===== src/rtl/fetch_stage_pkg.sv =====
// Shared definitions for the fetch stage and the IF/ID pipeline register.
package fetch_stage_pkg;

    localparam int unsigned INSTR_W = 32;
    localparam logic [INSTR_W-1:0] NOP_INSTR_DEF = 32'h0000_0000;

    typedef enum logic {
        ST_RUN   = 1'b0,
        ST_FAULT = 1'b1
    } fetch_state_e;

    function automatic logic is_word_aligned(input logic [1:0] addr_lsb);
        return addr_lsb == 2'b00;
    endfunction

endpackage


===== src/rtl/fetch_stage_if_id_reg.sv =====
// IF/ID pipeline register: flush beats load, otherwise holds.
module if_id_reg
    import fetch_stage_pkg::*;
#(
    parameter int unsigned       ADDR_WIDTH = 32,
    parameter logic [INSTR_W-1:0] NOP_INSTR = NOP_INSTR_DEF
) (
    input  logic                  clk,
    input  logic                  rst_n,
    input  logic                  load_i,
    input  logic                  flush_i,
    input  logic [INSTR_W-1:0]    instr_i,
    input  logic [ADDR_WIDTH-1:0] pc_plus4_i,
    output logic [INSTR_W-1:0]    instr_o,
    output logic [ADDR_WIDTH-1:0] pc_plus4_o,
    output logic                  valid_o
);

    logic [INSTR_W-1:0]    instr_q;
    logic [ADDR_WIDTH-1:0] pc_plus4_q;
    logic                  valid_q;

    always_ff @(posedge clk or negedge rst_n) begin
        if (!rst_n) begin
            instr_q    <= NOP_INSTR;
            pc_plus4_q <= '0;
            valid_q    <= 1'b0;
        end else if (flush_i) begin
            instr_q    <= NOP_INSTR;
            pc_plus4_q <= '0;
            valid_q    <= 1'b0;
        end else if (load_i) begin
            instr_q    <= instr_i;
            pc_plus4_q <= pc_plus4_i;
            valid_q    <= 1'b1;
        end
    end

    assign instr_o    = instr_q;
    assign pc_plus4_o = pc_plus4_q;
    assign valid_o    = valid_q;

endmodule


===== src/rtl/fetch_stage.sv =====
// Instruction fetch: PC register, next-PC selection, redirect/flush and
// sticky misaligned-redirect fault, feeding the IF/ID register.
module fetch_stage
    import fetch_stage_pkg::*;
#(
    parameter int unsigned         ADDR_WIDTH = 32,
    parameter logic [ADDR_WIDTH-1:0] RESET_PC = '0,
    parameter logic [INSTR_W-1:0]  NOP_INSTR  = NOP_INSTR_DEF
) (
    input  logic                  clk,
    input  logic                  rst_n,
    input  logic                  stall,
    input  logic                  branch_taken,
    input  logic [ADDR_WIDTH-1:0] branch_target,
    output logic [ADDR_WIDTH-1:0] inst_addr,
    input  logic [INSTR_W-1:0]    inst_data,
    output logic [INSTR_W-1:0]    if_id_instr,
    output logic [ADDR_WIDTH-1:0] if_id_pc_plus4,
    output logic                  if_id_valid,
    output logic                  fetch_fault
);

    fetch_state_e          state_q, state_d;
    logic [ADDR_WIDTH-1:0] pc_q, pc_d;
    logic [ADDR_WIDTH-1:0] pc_plus4;
    logic                  load;
    logic                  flush;

    // Wraps modulo 2^ADDR_WIDTH by construction.
    assign pc_plus4 = pc_q + ADDR_WIDTH'(4);

    always_ff @(posedge clk or negedge rst_n) begin
        if (!rst_n) begin
            state_q <= ST_RUN;
            pc_q    <= RESET_PC;
        end else begin
            state_q <= state_d;
            pc_q    <= pc_d;
        end
    end

    // Redirect beats stall; a misaligned redirect parks the stage in FAULT.
    always_comb begin
        state_d = state_q;
        pc_d    = pc_q;
        load    = 1'b0;
        flush   = 1'b0;
        unique case (state_q)
            ST_RUN: begin
                if (branch_taken) begin
                    flush = 1'b1;
                    if (is_word_aligned(branch_target[1:0])) begin
                        pc_d = branch_target;
                    end else begin
                        state_d = ST_FAULT;
                    end
                end else if (!stall) begin
                    pc_d = pc_plus4;
                    load = 1'b1;
                end
            end
            ST_FAULT: begin
                flush = 1'b1;
            end
            default: begin
                state_d = ST_FAULT;
                flush   = 1'b1;
            end
        endcase
    end

    if_id_reg #(
        .ADDR_WIDTH (ADDR_WIDTH),
        .NOP_INSTR  (NOP_INSTR)
    ) u_if_id_reg (
        .clk        (clk),
        .rst_n      (rst_n),
        .load_i     (load),
        .flush_i    (flush),
        .instr_i    (inst_data),
        .pc_plus4_i (pc_plus4),
        .instr_o    (if_id_instr),
        .pc_plus4_o (if_id_pc_plus4),
        .valid_o    (if_id_valid)
    );

    assign inst_addr   = pc_q;
    assign fetch_fault = (state_q == ST_FAULT);

endmodule

===== config.mk =====
export PLATFORM = asap7
export DESIGN_NAME = fetch_stage
export DESIGN_NICKNAME = d
export VERILOG_FILES = /design/src/rtl/fetch_stage_pkg.sv /design/src/rtl/fetch_stage_if_id_reg.sv /design/src/rtl/fetch_stage.sv
export SDC_FILE = /design/constraint.sdc
export NUM_CORES = 1
export LEC_CHECK = 0
export BUFFER_PORTS_ARGS = -buffer_cell BUFx2_ASAP7_75t_R
export CORE_MARGIN = 1
export CORE_UTILIZATION = 54
export CORNER = BC
export DETAILED_ROUTE_END_ITERATION = 6
export GPL_TIMING_DRIVEN = 1
export PLACE_DENSITY = 0.83
export SLEW_MARGIN = 40
export SYNTH_ARGS = -nofsm -noshare
export SYNTH_HDL_FRONTEND = slang
export SYNTH_SLANG_ARGS = --single-unit

===== constraint.sdc =====
# times in ps, capacitances in fF
create_clock -name clk -period 320 [get_ports clk]
set_input_delay 32 -clock clk [delete_from_list [all_inputs] [get_ports clk]]
set_output_delay 32 -clock clk [all_outputs]
set_load 3 [all_outputs]

==> summary.md, run 1 <==
| Metric | Value |
|---|---|
| Vias post-DR | 6515 |
| Highest Clock Rate | 3870 MHz |
| Commonest cells after routing, fill and taps aside | BUFx2, INVx1, DFFASRHQNx1, TIEHIx1, AO32x1 |
| Final setup violating endpoints | 0 |
| Synthesized area per cell | 0.143 µm² |
| Clock power frac | 44.4% |
| Crit-path leading delay family | simple AND/OR/NAND/NOR gates |
| Inserted Clock Buffers | 9 |
| IO Count | 166 |
| CP Buf/Inv Count | 0 |
| Hold Path Stages | 4 |
| Period utilization | 80.6% |
| Outcome | finished, final reports clean |
| Global route overflow | 0 |
| Fraction of the yosys area taken by sequential cells | 49.5% |
| Hpwl dp | 1.27 mm |
| Clock Latency Late Sink | 49 ps |
| Setup TNS | 0 ps |
| Sequential share of power | 43.4% |
| RSZ-0062 raised after global routing | no |
| Reg2reg start | inst_addr[18]$_DFFE_PN0P_ |
| Worst Path Max Fanout | 10 |
| Drt via density | 7.30 |
| CTS root buf | BUFx4 |
| Max stage delay on crit path | 58 ps |
| Ys Warns | 1 |
| Slew HR | 45.3% |
| PD cells | 6290 mW/mm² |
| Commonest non-fill, non-tap cell in the layout | BUFx2 |
| DRC Markers | 0 |
| Vias in the first global route | 5775 |
| Row count | 43 |
| Global-route wire length before repair | 2.92 mm |
| CTS tree | built |
| Crit-path cells | OR3x2, OR5x1, OR4x1, OR4x1, OA211x2 |
| Critical path type | reg -> reg |
| R2R depth | 5 |
| Design Power | 606 µW |
| Die height | 13.8 µm |
| Critical Path AT | 303 ps |
| Max cap viols | 0 |
| Hold Path Class | in -> reg |
| Final setup skew | 3.33 ps |
| Type of origin of the critical path | flop |
| Detailed Route Iter0 Violations | 175 |
| Crit. End Element | flop |
| Share of cells above drive strength 1 | 35.1% |
| Slowest-stage cell, CP | DFFASRHQNx1 |
| Die W | 13.8 µm |
| Routed Antenna Nets | 0 |
| # port buffers | 165 |
| Placed cells | 836 |
| Core region area | 136 µm² |
| Yosys cell types | 38 |
| Synth Instances | 523 |
| Area growth from synthesis to final layout | 28.5% |
| Tot GR Track Use | 11.7% |
| Tmin final | 258 ps |
| Fin. Hold Viols | 0 |
| Measured slew at the worst slew-check pin | 175 ps |
| Die Area | 190 µm² |
| DRT Pass-1 Iters | 4 |
| Flop2flop setup slack | 62 ps |
| Mapped Area | 75.0 µm² |
| H-tree levels | 3 |
| Clk sinks | 98 |
| Layout Nets | 870 |
| Final Slew Violations | 0 |
| Worst-path clk slew | 21 ps |
| RD Place Congestion | 0.572 |
| Most frequent CP cell | OR4x1 |
| Hold Path Sink | inst_addr[8]$_DFFE_PN0P_ |
| ANT cells | 0 |
| Cell Int Power | 408 µW |
| Wirelength per Cell | 2.10 µm |
| Number of synthesized register bits | 98 |
| Total length of routed wires | 1.87 mm |
| Net Sw Power | 198 µW |
| Initial Util | 55.1% |
| Sw frac | 32.7% |
| Clock Path Buffers | 2 |
| R2R Path End | inst_addr[30]$_DFFE_PN0P_ |
| Lkg Pwr | 49.2 nW |
| Logic gate share of total power | 12.2% |
| Post-route insts no fill | 892 |
| VDD IR max | 0.00281 V |
| Hold Path Origin | branch_target[8] |
| Worst Path Required | 365 ps |
| Largest net degree at the start of global routing | 99 |
[kinds of logic after synthesis]
group           after synthesis  share of synthesized area [%]
compound gates              159                           24.5
buf+inv                     147                           10.4
simple gates                112                           14.2
flops                        98                           49.5
xor+xnor                      6                           1.30
other cells                   1                         0.0583
[how the worst max path moves through the flow]
stage,startpoint,to,slack [ps],cells after the start
after floorplan,inst_addr[18]$_DFFE_PN0P_,inst_addr[30]$_DFFE_PN0P_,90,6
after global placement,inst_addr[18]$_DFFE_PN0P_,inst_addr[30]$_DFFE_PN0P_,69,5
after detailed placement,inst_addr[18]$_DFFE_PN0P_,inst_addr[30]$_DFFE_PN0P_,67,5
after CTS,inst_addr[18]$_DFFE_PN0P_,inst_addr[30]$_DFFE_PN0P_,63,5
after global routing,inst_addr[6]$_DFFE_PN0P_,inst_addr[30]$_DFFE_PN0P_,56,5
final,inst_addr[18]$_DFFE_PN0P_,inst_addr[30]$_DFFE_PN0P_,62,5
[routing by layer]
metal / part of all wire, % / wire length, µm / track usage, % / vias to the layer above
M7: 0 / 0 / 0 / -
M3: 47 / 888 / 22.6 / 629
M6: 0 / 0 / 0 / 0
M2: 34 / 645 / 28.6 / 3500
M5: 3.3 / 62 / 3.33 / 0
M1: - / - / - / 2301
M4: 15 / 278 / 3.38 / 85
[worst min-delay path: cells and delay by family]
kind	cells	cell delay, ps
buf+inv	2	15
compound gates	2	20
[power by group through the flow]
stage	Sequential, mW	Clock (mW)	Combinational [mW]
2_1_floorplan	0.273	0	0.0293
3_3_place_gp	0.273	0	0.0582
3_5_place_dp	0.273	0	0.0587
4_1_cts	0.264	0.271	0.0689
5_1_grt	0.263	0.283	0.0780
6_report	0.263	0.269	0.0740
[flip-flops by register name (all words and copies together) (netlist names)]
signal and count:
u_if_id_reg.valid_o 1, inst_addr 32, u_if_id_reg.pc_plus4_o 32, u_if_id_reg.instr_o 32, fetch_fault 1
[layout make-up]
class	count	area, µm²
Fill cell	682	39.7
Sequential cell	98	37.1
Multi-Input combinational cell	277	30.0
Timing Repair Buffer	213	16.2
Inverter	105	4.61
Tie cell	98	4.29
Tap cell	86	2.51
Clock buffer	12	1.40
Clock inverter	3	0.277
[synth_stat cells, drive strengths merged]
| library cell | instances | area (µm²) |
|---|---|---|
| AO32 | 62 | 7.23 |
| AOI221 | 1 | 0.204 |
| AND4 | 2 | 0.204 |
| NAND2 | 15 | 1.31 |
| OAI22 | 5 | 0.729 |
| AO221 | 2 | 0.292 |
| OR4 | 16 | 1.66 |
| AND2 | 8 | 0.700 |
| NOR3 | 4 | 0.642 |
| OR5 | 4 | 0.467 |
| AOI211 | 1 | 0.175 |
| OR3 | 31 | 2.74 |
| BUF | 42 | 3.22 |
| AO211 | 1 | 0.233 |
| XNOR2 | 5 | 0.816 |
| NOR2 | 5 | 0.437 |
| AO22 | 9 | 1.18 |
| AOI21 | 2 | 0.233 |
| AND3 | 13 | 1.14 |
| TIEHI | 1 | 0.0437 |
| OA31 | 1 | 0.219 |
| AOI22 | 6 | 0.875 |
| AND5 | 1 | 0.117 |
| XOR2 | 1 | 0.160 |
| OA211 | 6 | 0.700 |
| AO21 | 33 | 2.89 |
| OA21 | 13 | 1.33 |
| OR2 | 13 | 1.22 |
| INV | 105 | 4.59 |
| DFFASRHQN | 98 | 37.1 |
| OA22 | 3 | 0.437 |
| OAI21 | 14 | 1.63 |
[through the flow]
stage                     hold slack, ps  instance area (µm²)  utilization [%]  worst slack [ps]
final                               4.49                 96.4             70.8              61.9
after CTS                           3.16                 95.6             70.3              62.8
after global routing                2.72                 96.4             70.8              56.3
after global placement              38.6                 91.2             67.1              69.0
after detailed placement            38.7                 91.2             67.1              67.0
after floorplan                     15.1                 79.2                -              90.1
[timing repair]
| item | 4_1_cts | 5_1_grt |
|---|---|---|
| endpoints found under the setup margin | 0 | 0 |
| resized for setup | 0 | 0 |
| hold buffers | 37 | 2 |
| setup buffers | 0 | 0 |
| endpoints found under the hold margin | 36 | 4 |
Note: power is estimated with default switching activity, not from simulation.
==> run 2, diff against run 1 <==
==> constraint.sdc (replaced) <==
# times in ps, capacitances in fF
create_clock -name clk -period 250 [get_ports clk]
set_input_delay 25 -clock clk [delete_from_list [all_inputs] [get_ports clk]]
set_output_delay 25 -clock clk [all_outputs]
set_load 3 [all_outputs]
==> summary.md, run 2 (synthesis gave the netlist of run 1 again) <==
| Metric | Value |
|---|---|
| Initial Util | 55.1% |
| RD Place Congestion | 0.591 |
| # port buffers | 165 |
| Worst Path Max Fanout | 6 |
| ANT cells | 0 |
| Die Area | 190 µm² |
| RSZ-0062 raised after global routing | no |
| Clk sinks | 98 |
| Multi-input gate area | 30.0 µm² |
| H-tree levels | 3 |
| Global-route wire length before repair | 3.18 mm |
| Tmin final | 232 ps |
| Vias in the first global route | 6297 |
| Critical Path AT | 269 ps |
| Slew HR | 66.9% |
| Outcome | finished, final reports clean |
| Commonest cells after routing, fill and taps aside | BUFx2, INVx1, DFFASRHQNx1, TIEHIx1, AO32x1 |
| Clock Latency Late Sink | 50 ps |
| R2R depth | 6 |
| Die W | 13.8 µm |
| Max cap viols | 0 |
| Max stage delay on crit path | 52 ps |
| Setup TNS | 0 ps |
| Reg2reg start | inst_addr[20]$_DFFE_PN0P_ |
| Commonest non-fill, non-tap cell in the layout | BUFx2 |
| Crit-path cells | OR3x2, OR5x1, OR4x1, BUFx6f, OAI21x1, AND4x1 |
| Tot GR Track Use | 12.7% |
| Lkg Pwr | 54.9 nW |
| Clock Path Buffers | 2 |
| Type of origin of the critical path | flop |
| Highest Clock Rate | 4320 MHz |
| Postcts setup bufs | 0 |
| VDD IR max | 0.00409 V |
| Crit. End Element | flop |
| DRT Pass-1 Iters | 4 |
| Hpwl dp | 1.32 mm |
| CTS root buf | BUFx4 |
| Final setup violating endpoints | 0 |
| Hold Path Origin | branch_target[26] |
| Area growth from synthesis to final layout | 36.4% |
| WHS | 2.17 ps |
| R2R Path End | inst_addr[26]$_DFFE_PN0P_ |
| Post-cts sizing count | 0 |
| Hold Path Sink | inst_addr[26]$_DFFE_PN0P_ |
| FILL cells | 640 |
| Largest net degree at the start of global routing | 82 |
| CP Buf/Inv Count | 1 |
| Period utilization | 92.7% |
| PD cells | 7930 mW/mm² |
| IO Count | 166 |
| Total length of routed wires | 2.00 mm |
| Worst Path Required | 287 ps |
| CTS Hold Bufs | 91 |
| Flop2flop setup slack | 18 ps |
| CTS tree | built |
| Critical path type | reg -> reg |
| Reg area | 37.1 µm² |
| DRC Markers | 0 |
| Final Slew Violations | 0 |
| Final setup skew | 4.04 ps |
| Row count | 43 |
| Share of cells above drive strength 1 | 40.8% |
| Routed Antenna Nets | 0 |
| Global route overflow | 0 |
| Fin. Hold Viols | 0 |
| Die height | 13.8 µm |
| Detailed Route Iter0 Violations | 232 |
| Layout Nets | 946 |
| Inserted Clock Buffers | 9 |
| Wirelength per Cell | 2.06 µm |
| Hold Path Stages | 3 |
| Instance count on the critical path | 6 |
| Vias post-DR | 6861 |
| Drt via density | 7.08 |
| Design Power | 811 µW |
| Measured slew at the worst slew-check pin | 106 ps |
| Core region area | 136 µm² |
| Slowest-stage cell, CP | DFFASRHQNx1 |
| Worst-path clk slew | 23 ps |
| Hold Path Class | in -> reg |
| Crit-path leading delay family | simple AND/OR/NAND/NOR gates |
## run 2: how the worst max path moves through the flow
stage,endpoint,startpoint,slack [ps]
2_1_floorplan,inst_addr[30]$_DFFE_PN0P_,inst_addr[18]$_DFFE_PN0P_,20
3_3_place_gp,inst_addr[26]$_DFFE_PN0P_,inst_addr[20]$_DFFE_PN0P_,26
3_5_place_dp,inst_addr[26]$_DFFE_PN0P_,inst_addr[20]$_DFFE_PN0P_,24
4_1_cts,inst_addr[26]$_DFFE_PN0P_,inst_addr[20]$_DFFE_PN0P_,19
5_1_grt,inst_addr[26]$_DFFE_PN0P_,inst_addr[20]$_DFFE_PN0P_,14
6_report,inst_addr[26]$_DFFE_PN0P_,inst_addr[20]$_DFFE_PN0P_,18
## run 2: area by class of cell
class | count | share of cell area (%)
Sequential cell | 98 | 36.3
Multi-Input combinational cell | 277 | 29.3
Timing Repair Buffer | 289 | 21.4
Inverter | 105 | 4.50
Tie cell | 98 | 4.19
Tap cell | 86 | 2.45
Clock buffer | 11 | 1.30
Clock inverter | 5 | 0.499
## run 2: layer usage
metal  GRT usage (%)  wire (µm)  vias up
M7                 0          0        -
M6                 0          0        0
M5              3.72         69        0
M4              3.69        313       89
M3              25.0        963      756
M2              30.2        650     3562
M1                 -          -     2454
## run 2: power by group
group	internal (mW)	switching (mW)	total, mW
Clock	0.148	0.215	0.364
Sequential	0.337	0.0000000000227	0.337
Combinational	0.0514	0.0590	0.111
## run 2: worst reg2reg max path, stage delays in order (launching register included)
cell and delay (ps):
DFFASRHQNx1 52, OR3x2 28, OR5x1 41, OR4x1 43
BUFx6f 22, OAI21x1 10, AND4x1 22
## run 2: metrics by stage
step	setup slack [ps]	area, µm²	cells	util (%)
finish	18.3	102	969	75.2
global route	14.2	102	969	75.2
CTS	19.5	102	967	75.1
detailed placement	23.9	93.7	860	68.9
global placement	26.1	93.7	860	68.9
floorplan	20.1	79.2	620	-
==> run 3, diff against run 2 <==
--- a/config.mk
+++ b/config.mk
@@ -5,13 +5,14 @@
 export SDC_FILE = /design/constraint.sdc
 export NUM_CORES = 1
 export LEC_CHECK = 0
+export ABC_AREA = 1
 export BUFFER_PORTS_ARGS = -buffer_cell BUFx2_ASAP7_75t_R
 export CORE_MARGIN = 1
 export CORE_UTILIZATION = 54
 export CORNER = BC
 export DETAILED_ROUTE_END_ITERATION = 6
 export GPL_TIMING_DRIVEN = 1
-export PLACE_DENSITY = 0.83
+export PLACE_DENSITY = 0.82
 export SLEW_MARGIN = 40
 export SYNTH_ARGS = -nofsm -noshare
 export SYNTH_HDL_FRONTEND = slang
==> summary.md, run 3 <==
| Metric | Value |
|---|---|
| Period utilization | 88.5% |
| Measured slew at the worst slew-check pin | 132 ps |
| IO Count | 166 |
| Hold Path Origin | inst_data[9] |
| Type of origin of the critical path | flop |
| Tot GR Track Use | 12.6% |
| Area contributors post-synth | DFFASRHQNx1, NAND2x1, AO32x1 |
| CTS tree | built |
| Vias in the first global route | 6623 |
| Inserted Clock Buffers | 9 |
| Die Area | 199 µm² |
| Row count | 44 |
| Most common cell in the netlist | INVx1 |
| Synth top area share | 47.0% |
| Reg2reg start | inst_addr[3]$_DFFE_PN0P_ |
| RD Place Congestion | 0.581 |
| Global-route wire length before repair | 3.20 mm |
| Commonest non-fill, non-tap cell in the layout | BUFx2 |
| Sequential share of power | 36.3% |
| Tmin final | 221 ps |
| Outcome | finished, final reports clean |
| Slowest-stage cell, CP | DFFASRHQNx1 |
| Mapped Area | 79.0 µm² |
| Final setup violating endpoints | 0 |
| Final Slew Violations | 0 |
| # port buffers | 165 |
| Design Power | 1.63 mW |
| Fraction of the yosys area taken by sequential cells | 47.0% |
| Clock Latency Late Sink | 52 ps |
| Hold Path Stages | 4 |
| Flop2flop setup slack | 29 ps |
| Most common library cells after synthesis | INVx1, DFFASRHQNx1, NAND2x1, NOR2x1, AO32x1 |
| Routed Antenna Nets | 0 |
| Hold Path Class | in -> reg |
| Total length of routed wires | 2.03 mm |
| R2R depth | 7 |
| Clock Path Buffers | 2 |
| Wirelength per Cell | 2.00 µm |
| DRT Pass-1 Iters | 6 |
| Sw frac | 44.8% |
| Initial Util | 55.2% |
| Detailed Route Iter0 Violations | 190 |
| Final core utilization | 74.8% |
| CP Buf/Inv Count | 0 |
| Clock power frac | 20.9% |
| Vias post-DR | 6799 |
| Worst Path Required | 287 ps |
| Async set-or-reset flop fraction in the synthesized netlist | 100% |
| Final setup skew | 4.88 ps |
| Area growth from synthesis to final layout | 35.4% |
| Clk sinks | 98 |
| Crit-path cells | NOR2x2, NAND2x1, NOR2x2, NAND2x1, XOR2x2, OAI21x1, OA21x2 |
| Highest Clock Rate | 4520 MHz |
| VDD IR max | 0.00491 V |
| R2R Path End | inst_addr[12]$_DFFE_PN0P_ |
| RSZ-0062 raised after global routing | no |
| Lkg Pwr | 51.1 nW |
| Share of cells above drive strength 1 | 38.6% |
| Core region area | 143 µm² |
| Ys Warns | 1 |
| Setup TNS | 0 ps |
| Cell Int Power | 900 µW |
| Max cap viols | 0 |
| DRC Markers | 0 |
| Slew HR | 58.9% |
| Logic gate share of total power | 42.8% |
| Worst Path Max Fanout | 7 |
| Number of synthesized register bits | 98 |
| Worst-path clk slew | 24 ps |
| Hpwl dp | 1.44 mm |
| Critical Path AT | 258 ps |
| ANT cells | 0 |
| Drt via density | 6.69 |
| Largest net degree at the start of global routing | 44 |
| Fin area | 107 µm² |
| Crit. End Element | flop |
| Hold Path Sink | u_if_id_reg.instr_o[9]$_DFFE_PN0P_ |
| Die W | 14.1 µm |
| Die height | 14.1 µm |
| Net Sw Power | 729 µW |
| Ys flop type | DFFASRHQNx1 |
| Commonest cells after routing, fill and taps aside | BUFx2, INVx1, DFFASRHQNx1, TIEHIx1, NAND2x1 |
| PD cells | 15200 mW/mm² |
| Leading area contributor after synthesis | DFFASRHQNx1 |
| Crit-path leading delay family | simple AND/OR/NAND/NOR gates |
| Layout Nets | 992 |
| CTS root buf | BUFx4 |
| Max stage delay on crit path | 60 ps |
| Critical path type | reg -> reg |
| Yosys cell types | 27 |
| Synth Instances | 557 |
| Placement Cell Area | 96.9 µm² |
| Global route overflow | 0 |
| H-tree levels | 3 |
| Synthesized area per cell | 0.142 µm² |
| Fin. Hold Viols | 0 |
run 3: cell types whose count changed in the layout (fill, tap and decap cells not counted), moves of 14 or more:
| cell | delta |
|---|---|
| AOI21x1 | +14 |
| BUFx2 | +17 |
| OR3x1 | -29 |
| OAI21x1 | +23 |
| OR4x1 | -14 |
| XOR2x2 | +16 |
| NAND2x1 | +50 |
| NOR2x1 | +40 |
| BUFx3 | -14 |
| AO32x1 | -18 |
run 3: worst min-delay path, stage by stage:
cell    delay, ps
BUFx2          10
BUFx2          12
BUFx2          12
AO32x1         13
run 3: repair_timing:
item	CTS	global route
resized for setup	0	0
hold endpoints to repair	96	5
hold buffers	105	5
setup buffers	0	0
run 3: cell families (layout without fill, tap and decap cells):
logic type	count (synthesis)	after routing	synth area share (%)
xor+xnor	17	17	3.45
compound gates	153	153	22.8
flops	98	98	47.0
simple gates	146	146	17.4
other cells	1	98	0.0554
buf+inv	142	417	9.25
run 3: how the worst max path moves through the flow:
stage                                        start                   endpoint  depth (start not counted)
after floorplan           inst_addr[2]$_DFFE_PN0P_  inst_addr[12]$_DFFE_PN0P_                          7
after global placement    inst_addr[3]$_DFFE_PN0P_  inst_addr[12]$_DFFE_PN0P_                          7
after detailed placement  inst_addr[3]$_DFFE_PN0P_  inst_addr[12]$_DFFE_PN0P_                          7
after CTS                 inst_addr[3]$_DFFE_PN0P_  inst_addr[12]$_DFFE_PN0P_                          7
after global routing      inst_addr[3]$_DFFE_PN0P_  inst_addr[12]$_DFFE_PN0P_                          7
final                     inst_addr[3]$_DFFE_PN0P_  inst_addr[12]$_DFFE_PN0P_                          7
run 3: stage by stage:
step                hold WS (ps)  cells  setup slack [ps]
finish                      6.34   1017              28.7
global route                2.55   1017              24.1
CTS                       0.0840   1012              31.8
detailed placement          38.4    891              36.5
global placement            38.2    891              38.9
floorplan                   8.10    654              41.7
run 3: power groups by stage:
stage	Sequential, mW	Combinational, mW	Clock (mW)
after global routing	0.596	0.724	0.360
after detailed placement	0.603	0.653	0
after floorplan	0.584	0.503	0
after CTS	0.590	0.692	0.343
final	0.591	0.698	0.340
after global placement	0.600	0.647	0
run 3: cell type report:
class | count | area, µm²
Timing Repair Buffer | 288 | 21.4
Tie cell | 98 | 4.29
Sequential cell | 98 | 37.1
Clock buffer | 9 | 0.919
Multi-Input combinational cell | 316 | 34.5
Clock inverter | 7 | 1.15
Fill cell | 633 | 36.1
Tap cell | 88 | 2.57
Inverter | 113 | 5.02
run 3: routing by layer:
metal	track usage, %	vias to the layer above	wire (µm)
M7	0	-	0
M6	0	0	0
M5	5.39	0	130
M4	4.19	144	271
M3	25.5	610	1000
M2	27.1	3593	631
M1	-	2452	-
